===== src/rtl/seg7_feed_scheduler_pkg.sv =====
// Shared types and constants for the 7-segment character feed scheduler.
package seg7_feed_scheduler_pkg;

    typedef enum logic [1:0] {
        ST_IDLE  = 2'd0,
        ST_PULSE = 2'd1,
        ST_GAP   = 2'd2
    } state_e;

    localparam int unsigned DEF_NUM_REQ = 3;
    localparam int unsigned GRANT_W     = 3;
    localparam logic [7:0]  CH_BLANK    = 8'h00;

    function automatic int unsigned max_u(input int unsigned a, input int unsigned b);
        return (a > b) ? a : b;
    endfunction

endpackage


===== src/rtl/seg7_feed_scheduler_rr_arbiter.sv =====
// Combinational round-robin pick: first requester at or after ptr, wrapping modulo N.
module seg7_feed_scheduler_rr_arbiter #(
    parameter int unsigned N     = 3,
    parameter int unsigned IDX_W = 2
) (
    input  logic [N-1:0]     req,
    input  logic [IDX_W-1:0] ptr,
    input  logic             enable,
    output logic [N-1:0]     gnt,
    output logic [IDX_W-1:0] gnt_idx
);

    logic             found;
    logic [IDX_W-1:0] pos;

    always_comb begin
        gnt     = '0;
        gnt_idx = '0;
        found   = 1'b0;
        pos     = '0;
        for (int unsigned k = 0; k < N; k++) begin
            pos = IDX_W'((32'(ptr) + k) % N);
            if (enable && !found && req[pos]) begin
                gnt[pos] = 1'b1;
                gnt_idx  = pos;
                found    = 1'b1;
            end
        end
    end

endmodule


===== src/rtl/seg7_feed_scheduler.sv =====
// Round-robin arbiter that turns producer words into clean char/clear strobes
// followed by a forced low gap for the display's edge detector.
module seg7_feed_scheduler
    import seg7_feed_scheduler_pkg::*;
#(
    parameter int unsigned NUM_REQ   = DEF_NUM_REQ,
    parameter int unsigned PULSE_LEN = 2,
    parameter int unsigned GAP_LEN   = 2
) (
    input  logic                 clk,
    input  logic                 rst,
    input  logic [NUM_REQ-1:0]   req_valid,
    input  logic [8*NUM_REQ-1:0] req_char,
    input  logic [NUM_REQ-1:0]   req_clear,
    output logic [NUM_REQ-1:0]   req_ready,
    output logic [7:0]           char_out,
    output logic                 char_valid,
    output logic                 clear_out,
    output logic                 busy,
    output logic [GRANT_W-1:0]   grant_id
);

    localparam int unsigned IDX_W = $clog2(NUM_REQ);
    localparam int unsigned CNT_W = $clog2(max_u(PULSE_LEN, GAP_LEN)) + 1;

    state_e             state_q, state_d;
    logic [CNT_W-1:0]   cnt_q, cnt_d;
    logic [IDX_W-1:0]   ptr_q, ptr_d;
    logic [7:0]         char_q, char_d;
    logic               cv_q, cv_d;
    logic               clr_q, clr_d;
    logic [GRANT_W-1:0] gid_q, gid_d;

    logic [NUM_REQ-1:0] gnt;
    logic [IDX_W-1:0]   gnt_idx;
    logic               arb_en;
    logic [7:0]         sel_char;
    logic               sel_clr;

    // Grants are only offered in IDLE and never while reset is held.
    assign arb_en = (state_q == ST_IDLE) && !rst;

    seg7_feed_scheduler_rr_arbiter #(
        .N     (NUM_REQ),
        .IDX_W (IDX_W)
    ) u_arb (
        .req     (req_valid),
        .ptr     (ptr_q),
        .enable  (arb_en),
        .gnt     (gnt),
        .gnt_idx (gnt_idx)
    );

    always_comb begin
        sel_char = CH_BLANK;
        sel_clr  = 1'b0;
        for (int unsigned i = 0; i < NUM_REQ; i++) begin
            if (gnt[i]) begin
                sel_char = req_char[8*i +: 8];
                sel_clr  = req_clear[i];
            end
        end
    end

    always_comb begin
        state_d = state_q;
        cnt_d   = cnt_q;
        ptr_d   = ptr_q;
        char_d  = char_q;
        cv_d    = cv_q;
        clr_d   = clr_q;
        gid_d   = gid_q;
        case (state_q)
            ST_IDLE: begin
                if (|gnt) begin
                    if (!sel_clr) begin
                        char_d = sel_char;
                    end
                    cv_d    = !sel_clr;
                    clr_d   = sel_clr;
                    gid_d   = GRANT_W'(gnt_idx);
                    ptr_d   = (gnt_idx == IDX_W'(NUM_REQ - 1)) ? '0 : gnt_idx + 1'b1;
                    cnt_d   = CNT_W'(PULSE_LEN - 1);
                    state_d = ST_PULSE;
                end
            end
            ST_PULSE: begin
                if (cnt_q == '0) begin
                    cv_d    = 1'b0;
                    clr_d   = 1'b0;
                    cnt_d   = CNT_W'(GAP_LEN - 1);
                    state_d = ST_GAP;
                end else begin
                    cnt_d = cnt_q - 1'b1;
                end
            end
            ST_GAP: begin
                if (cnt_q == '0) begin
                    state_d = ST_IDLE;
                end else begin
                    cnt_d = cnt_q - 1'b1;
                end
            end
            default: state_d = ST_IDLE;
        endcase
    end

    always_ff @(posedge clk or posedge rst) begin
        if (rst) begin
            state_q <= ST_IDLE;
            cnt_q   <= '0;
            ptr_q   <= '0;
            char_q  <= CH_BLANK;
            cv_q    <= 1'b0;
            clr_q   <= 1'b0;
            gid_q   <= '0;
        end else begin
            state_q <= state_d;
            cnt_q   <= cnt_d;
            ptr_q   <= ptr_d;
            char_q  <= char_d;
            cv_q    <= cv_d;
            clr_q   <= clr_d;
            gid_q   <= gid_d;
        end
    end

    assign req_ready  = gnt;
    assign char_out   = char_q;
    assign char_valid = cv_q;
    assign clear_out  = clr_q;
    assign grant_id   = gid_q;
    assign busy       = (state_q != ST_IDLE);

endmodule


===== config.mk =====
export PLATFORM = asap7
export DESIGN_NAME = seg7_feed_scheduler
export DESIGN_NICKNAME = d
export VERILOG_FILES = /design/src/rtl/seg7_feed_scheduler_pkg.sv /design/src/rtl/seg7_feed_scheduler_rr_arbiter.sv /design/src/rtl/seg7_feed_scheduler.sv
export SDC_FILE = /design/constraint.sdc
export NUM_CORES = 1
export LEC_CHECK = 0
export BUFFER_PORTS_ARGS = -buffer_cell BUFx2_ASAP7_75t_R
export CAP_MARGIN = 20
export CORE_MARGIN = 1
export CORE_UTILIZATION = 52
export CORNER = TC
export CTS_CLUSTER_SIZE = 16
export DETAILED_ROUTE_END_ITERATION = 12
export HOLD_SLACK_MARGIN = 6.0
export PLACE_DENSITY = 0.88
export SLEW_MARGIN = 20
export SYNTH_ARGS = -nofsm -noshare
export SYNTH_HDL_FRONTEND = slang
export SYNTH_SLANG_ARGS = --single-unit
export TNS_END_PERCENT = 10

===== constraint.sdc =====
# times in ps, capacitances in fF
create_clock -name clk -period 550 [get_ports clk]
set_clock_uncertainty 5 [all_clocks]
set_input_delay 82.5 -clock clk [delete_from_list [all_inputs] [get_ports clk]]
set_output_delay 82.5 -clock clk [all_outputs]
set_load 0.5 [all_outputs]

==> results of run 1 <==
synth_stat cells:
| master | n | area [sq um] |
|---|---|---|
| OA31x2_ASAP7_75t_R | 1 | 0.219 |
| AO22x1_ASAP7_75t_R | 1 | 0.131 |
| NOR3x1_ASAP7_75t_R | 2 | 0.321 |
| AND4x1_ASAP7_75t_R | 2 | 0.204 |
| NAND3x2_ASAP7_75t_R | 1 | 0.292 |
| OA21x2_ASAP7_75t_R | 12 | 1.22 |
| NAND2x1_ASAP7_75t_R | 3 | 0.262 |
| AO211x2_ASAP7_75t_R | 1 | 0.233 |
| TIELOx1_ASAP7_75t_R | 1 | 0.0437 |
| BUFx3_ASAP7_75t_R | 1 | 0.0875 |
| OAI21x1_ASAP7_75t_R | 4 | 0.467 |
| AO221x1_ASAP7_75t_R | 1 | 0.146 |
| BUFx2_ASAP7_75t_R | 5 | 0.365 |
| INVx4_ASAP7_75t_R | 1 | 0.0875 |
| AO222x2_ASAP7_75t_R | 8 | 1.40 |
| NOR2x1_ASAP7_75t_R | 3 | 0.262 |
| OR3x1_ASAP7_75t_R | 2 | 0.175 |
| AOI211x1_ASAP7_75t_R | 2 | 0.350 |
| INVx1_ASAP7_75t_R | 21 | 0.919 |
| INVx2_ASAP7_75t_R | 1 | 0.0583 |
| AND3x1_ASAP7_75t_R | 5 | 0.437 |
| BUFx4_ASAP7_75t_R | 1 | 0.102 |
| OR4x1_ASAP7_75t_R | 2 | 0.204 |
| BUFx6f_ASAP7_75t_R | 1 | 0.146 |
| TIEHIx1_ASAP7_75t_R | 1 | 0.0437 |
| AO31x2_ASAP7_75t_R | 8 | 1.87 |
| AO21x1_ASAP7_75t_R | 3 | 0.262 |
| DFFASRHQNx1_ASAP7_75t_R | 17 | 6.44 |
| XOR2x2_ASAP7_75t_R | 1 | 0.160 |
| AND2x4_ASAP7_75t_R | 1 | 0.146 |
| OR2x2_ASAP7_75t_R | 1 | 0.0875 |
critical path: cells and delay by family, from the launching register on:
family / cells / cell delay, ps
AND/OR/NAND/NOR: 3 / 117
buffers and inverters: 2 / 43
flip-flops: 1 / 86
final cells by class:
type	instances	area, sq um	share of cell area
Multi-Input combinational cell	64	8.85	0.399
Inverter	23	1.06	0.0480
Tap cell	40	1.17	0.0526
Timing Repair Buffer	47	3.43	0.155
Clock buffer	4	0.423	0.0191
Sequential cell	17	6.44	0.291
Tie cell	18	0.787	0.0355
sequential cells by signal, summed over array words and instances (netlist names):
register and flops:
ptr_q 2, cnt_q 2, clear_out 1, char_valid 1, char_out 8, grant_id 1
state_q 2
kinds of logic after synthesis:
family,Yosys count,share of synthesized area
AOI/OAI and AO/OA,41,0.367
buffers and inverters,31,0.103
and+or+nand+nor,22,0.139
DFF,17,0.376
other,2,0.00510
xor gates and xnor gates,1,0.00935
layout by cell type (no fill, tap or decap), drive strengths merged:
| cell | synthesis | final |
|---|---|---|
| AO211 | 1 | 1 |
| AND3 | 5 | 5 |
| AND4 | 2 | 2 |
| AO222 | 8 | 8 |
| NOR2 | 3 | 3 |
| AO221 | 1 | 1 |
| AO31 | 8 | 8 |
| BUF | 8 | 51 |
| AO22 | 1 | 1 |
| AO21 | 3 | 3 |
| OR4 | 2 | 2 |
| TIEHI | 1 | 17 |
| DFFASRHQN | 17 | 17 |
| OAI21 | 4 | 4 |
| OA21 | 12 | 12 |
| NAND2 | 3 | 3 |
| OR2 | 1 | 1 |
| INV | 23 | 23 |
| NAND3 | 1 | 1 |
| TIELO | 1 | 1 |
| OA31 | 1 | 1 |
| AND2 | 1 | 1 |
| NOR3 | 2 | 2 |
| OR3 | 2 | 2 |
| XOR2 | 1 | 1 |
| AOI211 | 2 | 2 |
worst max-delay path by stage:
| stage | to | slack, ps |
|---|---|---|
| after global placement | char_out[6] | 170 |
| after floorplan | char_out[0] | 208 |
| after detailed placement | char_out[6] | 164 |
| after global routing | req_ready[1] | 156 |
| final | req_ready[1] | 168 |
| after CTS | req_ready[1] | 169 |
per-layer routing:
metal	global-route usage	wire length [um]	up-vias	share of wire
M1	-	-	505	-
M2	0.166	114	688	0.30
M3	0.168	184	103	0.49
M4	0.0322	55	28	0.15
M5	0.0343	21	0	0.056
M6	0	0	0	0
M7	0	0	-	0
metrics by stage:
step | utilization | instance area (sq um)
after floorplan | - | 17.8
after global placement | 0.710 | 21.7
after detailed placement | 0.710 | 21.7
after CTS | 0.724 | 22.2
after global routing | 0.724 | 22.2
final | 0.724 | 22.2
power by group through the flow:
stage | combinational (mW) | clock (mW) | sequential [mW]
global route | 0.127 | 0.0269 | 0.0729
CTS | 0.122 | 0.0254 | 0.0720
finish | 0.121 | 0.0248 | 0.0721
floorplan | 0.0962 | 0 | 0.0716
detailed placement | 0.121 | 0 | 0.0733
global placement | 0.119 | 0 | 0.0728
==> parameters.txt, run 1 <==
Parameter                              Value

Clock network
  Clock sink count    17
  Root Driver    BUFx2_ASAP7_75t_R
  CTS tree    done
  Clock slew seen by the registers of the worst setup and hold paths    30 ps
  H-tree levels    1
  Post CTS Setup Buffer Count    0
  Gates resized, CTS repair    0
  Number of CTS-inserted buffers    3
  Largest buffer count on any clock path    2
  Cts hold-fix bufs    0
  Worst-Skew Late Latency    45 ps

Placed design
  Post-place setup slack    164 ps
  Port-buffer cells    47
  Instance count after placement with tap cells included    209
  Global placer's final weighted congestion    0.512
  Post-detailed-placement half-perimeter wirelength    313 um

Power
  Power per cell area    9850 nW/um^2
  Leakage dissipation    14.2 nW
  Reported net switching power    79.0 uW
  Combinational group share of total power    0.556
  Post-route total power    218 uW
  Register share of total power    0.330
  Share of power burned in the clock network    0.114
  Switching power share of the total    0.362
  Worst IR drop on VDD    0.00541 V
  Internal power    139 uW

Setup path
  Critical path peak fanout    11
  Critical R2R Capture    char_out[6]
  Required @ worst endpoint    463 ps
  Reg2Reg Depth    6
  Path type of the worst setup path    register to output pin
  Arrival time at the worst endpoint    295 ps
  Cell breakdown of the critical path    AND2x4 > INVx4 > OR3x1 > NOR3x1 > BUFx2
  Cell with the largest stage delay on the worst path    DFFASRHQNx1_ASAP7_75t_R
  Critical register-to-register path startpoint    state_q[1]
  Startpoint of the most critical setup path    state_q[1]
  Endpoint type of the worst setup path    output pin
  Register-to-Register Setup Slack    191 ps
  Type of element launching the critical path    register
  Delay of the slowest critical-path stage    86 ps

Global routing
  Pin count of the biggest net entering global routing    21
  Remaining global-route overflow    0
  Wire length of the first global-routing pass    619 um
  Via count of the first global-routing pass    1347
  Combined global-route utilization of all metal layers    0.0820

Routing
  Post-detailed-route DRC marker count    0
  Iteration count of the initial detailed-routing pass    3
  Drt total wl    376 um
  WL/cell    1.77 um
  DRC marker count from the first detailed-route iteration    31
  Number of vias after detailed routing    1324
  Routed Antenna Nets    0
  Via/cell ratio    6.22

STA
  Final-report setup violation count    0
  Hold WS    52.7 ps
  Portion of the clock cycle consumed by the worst path in the final layout    0.695
  Clock period minus worst slack    382 ps
  Worst Slack Setup Final    168 ps
  Number of max-slew violations in the final report    0
  Slew Limit Headroom    0.486
  TNS Setup    0 ps
  Transition time at the pin with the least slew margin    165 ps
  Final Hold Fails    0
  Setup repair after global routing missed its margin    false
  Maximum frequency from static timing analysis    2.62 GHz

Yosys
  Count of state elements after synthesis    17
  Synthesized area per cell    0.150 sq um
  Ys Warns    1
  Synthesized cell area    17.1 sq um
  Count of mapped cells out of synthesis    114
  Post-synthesis cell type count    31
  Sequential-to-total area share from yosys stat    0.376

Finish
  Net count reported at finish    206
  Synth-to-Final Area Change    29.3%
  Layout cell share with drive strength beyond 1    0.503
  Number of standard cells in the layout, taps in and fillers out    213
  Antenna fix cells    0
  Number of fill cells in the layout    158

Floorplan
  Number of placed I/O pins    49
  Row Count    20
  Die width    7.74 um
  Die height    7.74 um
  Area of the core region    30.6 sq um
  Die area    59.9 sq um
  Initial core utilization    0.560

Worst hold path
  Startpoint of the worst hold path    grant_id[1]
  Hold Path Class    register to register
  Worst-case hold path end point    grant_id[1]
  Hold depth    1

Flow run
  Count of max-cap constraint violations    0

Status
  Result of the run    completed
Power figures use the tool's default switching activity.
==> inputs of run 2 (changes only) <==
- CORE_UTILIZATION: 52 -> 50
- PLACE_DENSITY: 0.88 -> 0.85
- clock period: 550 -> 380 ps (I/O delays scaled with it)
==> parameters.txt, run 2 (same netlist as run 1, synthesis figures left out) <==
Parameter                              Value

Setup path
  Type of element launching the critical path    register
  Startpoint of the most critical setup path    state_q[1]
  Critical register-to-register path startpoint    state_q[1]
  Arrival time at the worst endpoint    294 ps
  Required @ worst endpoint    318 ps
  Register-to-Register Setup Slack    63 ps
  Critical R2R Capture    char_out[5]
  Reg2Reg Depth    5
  Endpoint type of the worst setup path    output pin
  Critical path peak fanout    11
  Worst setup path endpoint    req_ready[1]
  Path type of the worst setup path    register to output pin

STA
  Slew Limit Headroom    0.627
  Worst Slack Setup Final    23.9 ps
  Clock period minus worst slack    356 ps
  TNS Setup    0 ps
  Final-report setup violation count    0
  Number of max-slew violations in the final report    0
  Setup repair after global routing missed its margin    false
  Transition time at the pin with the least slew margin    119 ps
  Final Hold Fails    0
  Maximum frequency from static timing analysis    2.81 GHz
  Portion of the clock cycle consumed by the worst path in the final layout    0.937

Clock network
  Post CTS Setup Buffer Count    0
  CTS tree    done
  Clock slew seen by the registers of the worst setup and hold paths    33 ps
  Cts hold-fix bufs    0
  Largest buffer count on any clock path    2
  Number of CTS-inserted buffers    3
  Clock sink count    17
  H-tree levels    1
  Root Driver    BUFx2_ASAP7_75t_R
  Gates resized, CTS repair    0
  Worst-Skew Late Latency    45 ps

Finish
  Combined flip-flop and latch cell area    6.44 sq um
  Area of combinational cells with multiple inputs    8.85 sq um
  Antenna fix cells    0
  Net count reported at finish    208
  Layout cell share with drive strength beyond 1    0.509
  Highest-count cells in the layout ignoring fill and taps    BUFx2_ASAP7_75t_R (50), INVx1_ASAP7_75t_R (21), DFFASRHQNx1_ASAP7_75t_R (17), TIEHIx1_ASAP7_75t_R (17), OA21x2_ASAP7_75t_R (12)
  Commonest non-fill, non-tap cell in the layout    BUFx2_ASAP7_75t_R
  Synth-to-Final Area Change    30.6%
  Number of fill cells in the layout    172
  Post-Layout Inst Area    22.4 sq um
  Core occupancy in the finished layout    0.684
  Number of flip-flops under the largest register name    8
  Number of standard cells in the layout, taps in and fillers out    217

Power
  Power per cell area    14200 nW/um^2
  Worst IR drop on VDD    0.00761 V
  Leakage dissipation    14.5 nW

Global routing
  Remaining global-route overflow    0
  Combined global-route utilization of all metal layers    0.0777
  Pin count of the biggest net entering global routing    13
  Via count of the first global-routing pass    1379
  Wire length of the first global-routing pass    598 um

Status
  Result of the run    completed

Routing
  WL/cell    1.75 um
  Post-detailed-route DRC marker count    0
  Routed Antenna Nets    0
  DRC marker count from the first detailed-route iteration    24
  Iteration count of the initial detailed-routing pass    2
  Drt total wl    379 um
  Number of vias after detailed routing    1352
  Via/cell ratio    6.23

Placed design
  Instance count after placement with tap cells included    213
  Global placer's final weighted congestion    0.519
  Post-place setup slack    52.8 ps
  Post-detailed-placement half-perimeter wirelength    320 um
  Port-buffer cells    47
  Dpl cell area    22.0 sq um

Floorplan
  Die width    7.86 um
  Die height    7.86 um
  Initial core utilization    0.523
  Die area    61.7 sq um
  Number of placed I/O pins    49
  Row Count    21
  Area of the core region    32.8 sq um

Flow run
  Count of max-cap constraint violations    0

Worst hold path
  Hold Path Class    primary input to async pin
==> run 2: changes by cell type in the layout (fill, tap and decap cells not counted) <==
cell	change
BUFx3_ASAP7_75t_R	+2
==> run 2: worst min path at each step <==
stage	endpoint	slack (ps)	depth (start not counted)
final	grant_id[1]	27	2
after floorplan	grant_id[1]	50	1
after global placement	grant_id[1]	53	1
after global routing	state_q[0]	29	2
after detailed placement	grant_id[1]	54	1
after CTS	state_q[0]	25	2
==> run 2: critical path: stages, from the launching register on <==
cell                     delay, ps
DFFASRHQNx1_ASAP7_75t_R         86
AND2x4_ASAP7_75t_R              34
INVx4_ASAP7_75t_R                9
OR3x1_ASAP7_75t_R               35
NOR3x1_ASAP7_75t_R              48
BUFx2_ASAP7_75t_R               34
==> run 2: report_power, final <==
group	internal (mW)	total [mW]	switching, mW
logic	0.0963	0.176	0.0800
registers	0.0865	0.104	0.0173
clock network	0.0192	0.0368	0.0176
total	0.202	0.317	0.115
==> run 2: through the flow <==
step	hold WS, ps	power, mW
floorplan	49.9	0.243
global placement	53.4	0.279
detailed placement	54.1	0.283
CTS	25.2	0.319
global route	28.6	0.328
finish	27.0	0.317
==> run 2: metal layers <==
| layer | share of wire | vias up | wire length, um | GRT usage |
|---|---|---|---|---|
| M1 | - | 509 | - | - |
| M7 | 0 | - | 0 | 0 |
| M5 | 0.061 | 0 | 23 | 0.0288 |
| M6 | 0 | 0 | 0 | 0 |
| M4 | 0.13 | 27 | 49 | 0.0285 |
| M2 | 0.31 | 711 | 118 | 0.153 |
| M3 | 0.49 | 105 | 187 | 0.169 |
==> run 2: final cells by class <==
cell class              count  share of cell area
tie cells                  18              0.0352
repair buffers             49               0.161
flip-flops and latches     17               0.288
inverters                  23              0.0475
multi-input cells          64               0.395
clock buffers               4              0.0189
well taps                  42              0.0547
==> inputs of run 3 (changes only) <==
- CORE_UTILIZATION: 50 -> 52
- CTS_BUF_LIST: default -> BUFx8_ASAP7_75t_R
- PLACE_DENSITY: 0.85 -> 0.88
- clock period: 380 -> 340 ps (I/O delays scaled with it)
==> parameters.txt, run 3 (same netlist as run 1, synthesis figures left out) <==
Parameter                              Value

Finish
  Number of flip-flops under the largest register name    8
  Commonest non-fill, non-tap cell in the layout    BUFx2_ASAP7_75t_R
  Net count reported at finish    212
  Highest-count cells in the layout ignoring fill and taps    BUFx2_ASAP7_75t_R (47), INVx1_ASAP7_75t_R (22), DFFASRHQNx1_ASAP7_75t_R (17), TIEHIx1_ASAP7_75t_R (17), OA21x2_ASAP7_75t_R (12)
  Area of combinational cells with multiple inputs    8.85 sq um
  Antenna fix cells    0
  Number of standard cells in the layout, taps in and fillers out    219
  Synth-to-Final Area Change    33.2%
  Number of fill cells in the layout    149
  Combined flip-flop and latch cell area    6.44 sq um
  Layout cell share with drive strength beyond 1    0.514

Power
  Internal power    239 uW
  Switching power share of the total    0.350
  Leakage dissipation    15.3 nW
  Power per cell area    16100 nW/um^2
  Register share of total power    0.314
  Share of power burned in the clock network    0.135
  Reported net switching power    129 uW
  Worst IR drop on VDD    0.00941 V
  Combinational group share of total power    0.551

Setup path
  Critical R2R Capture    char_out[5]
  Endpoint type of the worst setup path    output pin
  Reg2Reg Depth    6
  Type of element launching the critical path    register
  Arrival time at the worst endpoint    272 ps
  Worst setup path endpoint    req_ready[1]
  Critical register-to-register path startpoint    ptr_q[1]
  Register-to-Register Setup Slack    50 ps
  Critical path peak fanout    11
  Required @ worst endpoint    284 ps
  Path type of the worst setup path    register to output pin
  Startpoint of the most critical setup path    ptr_q[1]

STA
  Final Hold Fails    0
  Maximum frequency from static timing analysis    3.05 GHz
  Transition time at the pin with the least slew margin    86.5 ps
  Clock period minus worst slack    328 ps
  Portion of the clock cycle consumed by the worst path in the final layout    0.964
  Final-report setup violation count    0
  Slew Limit Headroom    0.730
  Number of max-slew violations in the final report    0
  Worst Slack Setup Final    12.3 ps
  TNS Setup    0 ps
  Setup repair after global routing missed its margin    false

Clock network
  Gates resized, CTS repair    0
  Cts hold-fix bufs    0
  Root Driver    BUFx8_ASAP7_75t_R
  Number of CTS-inserted buffers    3
  H-tree levels    1
  Clock sink count    17
  Post CTS Setup Buffer Count    0
  Clock slew seen by the registers of the worst setup and hold paths    14 ps
  Worst-Skew Late Latency    44 ps
  Largest buffer count on any clock path    2
  CTS tree    done

Routing
  Iteration count of the initial detailed-routing pass    3
  Drt total wl    380 um
  WL/cell    1.74 um
  Via/cell ratio    6.34
  Number of vias after detailed routing    1389
  DRC marker count from the first detailed-route iteration    9
  Routed Antenna Nets    0
  Post-detailed-route DRC marker count    0

Status
  Result of the run    completed

Floorplan
  Area of the core region    30.6 sq um
  Die height    7.74 um
  Initial core utilization    0.560
  Die area    59.9 sq um
  Row Count    20
  Number of placed I/O pins    49
  Die width    7.74 um

Placed design
  Port-buffer cells    47
  Post-place setup slack    52.6 ps
  Instance count after placement with tap cells included    215
  Post-detailed-placement half-perimeter wirelength    317 um
  Global placer's final weighted congestion    0.509

Global routing
  M2 usage    0.163
  Remaining global-route overflow    0
  Most congested layer reported by global routing    M2
  Pin count of the biggest net entering global routing    12
  Combined global-route utilization of all metal layers    0.0804
  M4 track demand over resource in global routing    0.0350
  Wire length of the first global-routing pass    600 um
  Via count of the first global-routing pass    1308
  M3 track utilization from global routing    0.158

Flow run
  Count of max-cap constraint violations    0

Worst hold path
  Hold Path Class    primary input to async pin
run 3: cell types whose count changed in the layout (fill, tap and decap cells not counted):
cell	previous run	this run
BUFx10_ASAP7_75t_R	1	0
BUFx2_ASAP7_75t_R	50	47
BUFx3_ASAP7_75t_R	2	6
BUFx8_ASAP7_75t_R	0	3
INVx1_ASAP7_75t_R	21	22
run 3: power groups by stage:
stage	clock, mW	sequential, mW	combinational [mW]
after detailed placement	0	0.117	0.202
final	0.0496	0.116	0.203
after floorplan	0	0.116	0.156
after CTS	0.0499	0.116	0.203
after global placement	0	0.116	0.199
after global routing	0.0515	0.117	0.212
run 3: layout make-up:
| class | count | share of cell area |
|---|---|---|
| clock buffer | 3 | 0.0230 |
| clock inverter | 1 | 0.00192 |
| inverter | 23 | 0.0466 |
| multi-input combinational | 64 | 0.388 |
| sequential | 17 | 0.282 |
| tap | 40 | 0.0511 |
| tie | 18 | 0.0345 |
| timing repair buffer | 53 | 0.173 |
run 3: worst min-delay path by stage:
stage | end | slack, ps | cells past startpoint
after floorplan | grant_id[1] | 50 | 1
after global placement | grant_id[1] | 52 | 1
after detailed placement | char_valid | 53 | 1
after CTS | ptr_q[1] | 11 | 2
after global routing | ptr_q[1] | 12 | 2
final | ptr_q[1] | 11 | 2
run 3: metrics by stage:
stage | power [mW] | cell area [sq um] | hold WS (ps) | util
final | 0.368 | 22.8 | 11.0 | 0.746
after global placement | 0.314 | 22.3 | 51.7 | 0.727
after global routing | 0.381 | 22.8 | 11.7 | 0.746
after detailed placement | 0.319 | 22.3 | 53.2 | 0.727
after CTS | 0.369 | 22.8 | 11.4 | 0.746
after floorplan | 0.272 | 17.8 | 49.9 | -
run 3: metal layers:
layer | wire length, um | vias up
M5 | 27 | 0
M6 | 0 | 0
M4 | 56 | 27
M7 | 0 | -
M2 | 117 | 733
M1 | - | 517
M3 | 178 | 112
run 3: worst max-delay path: stages, from the launching register on:
cell	delay, ps
DFFASRHQNx1_ASAP7_75t_R	74
INVx2_ASAP7_75t_R	20
AND3x1_ASAP7_75t_R	46
NOR3x1_ASAP7_75t_R	50
BUFx2_ASAP7_75t_R	36
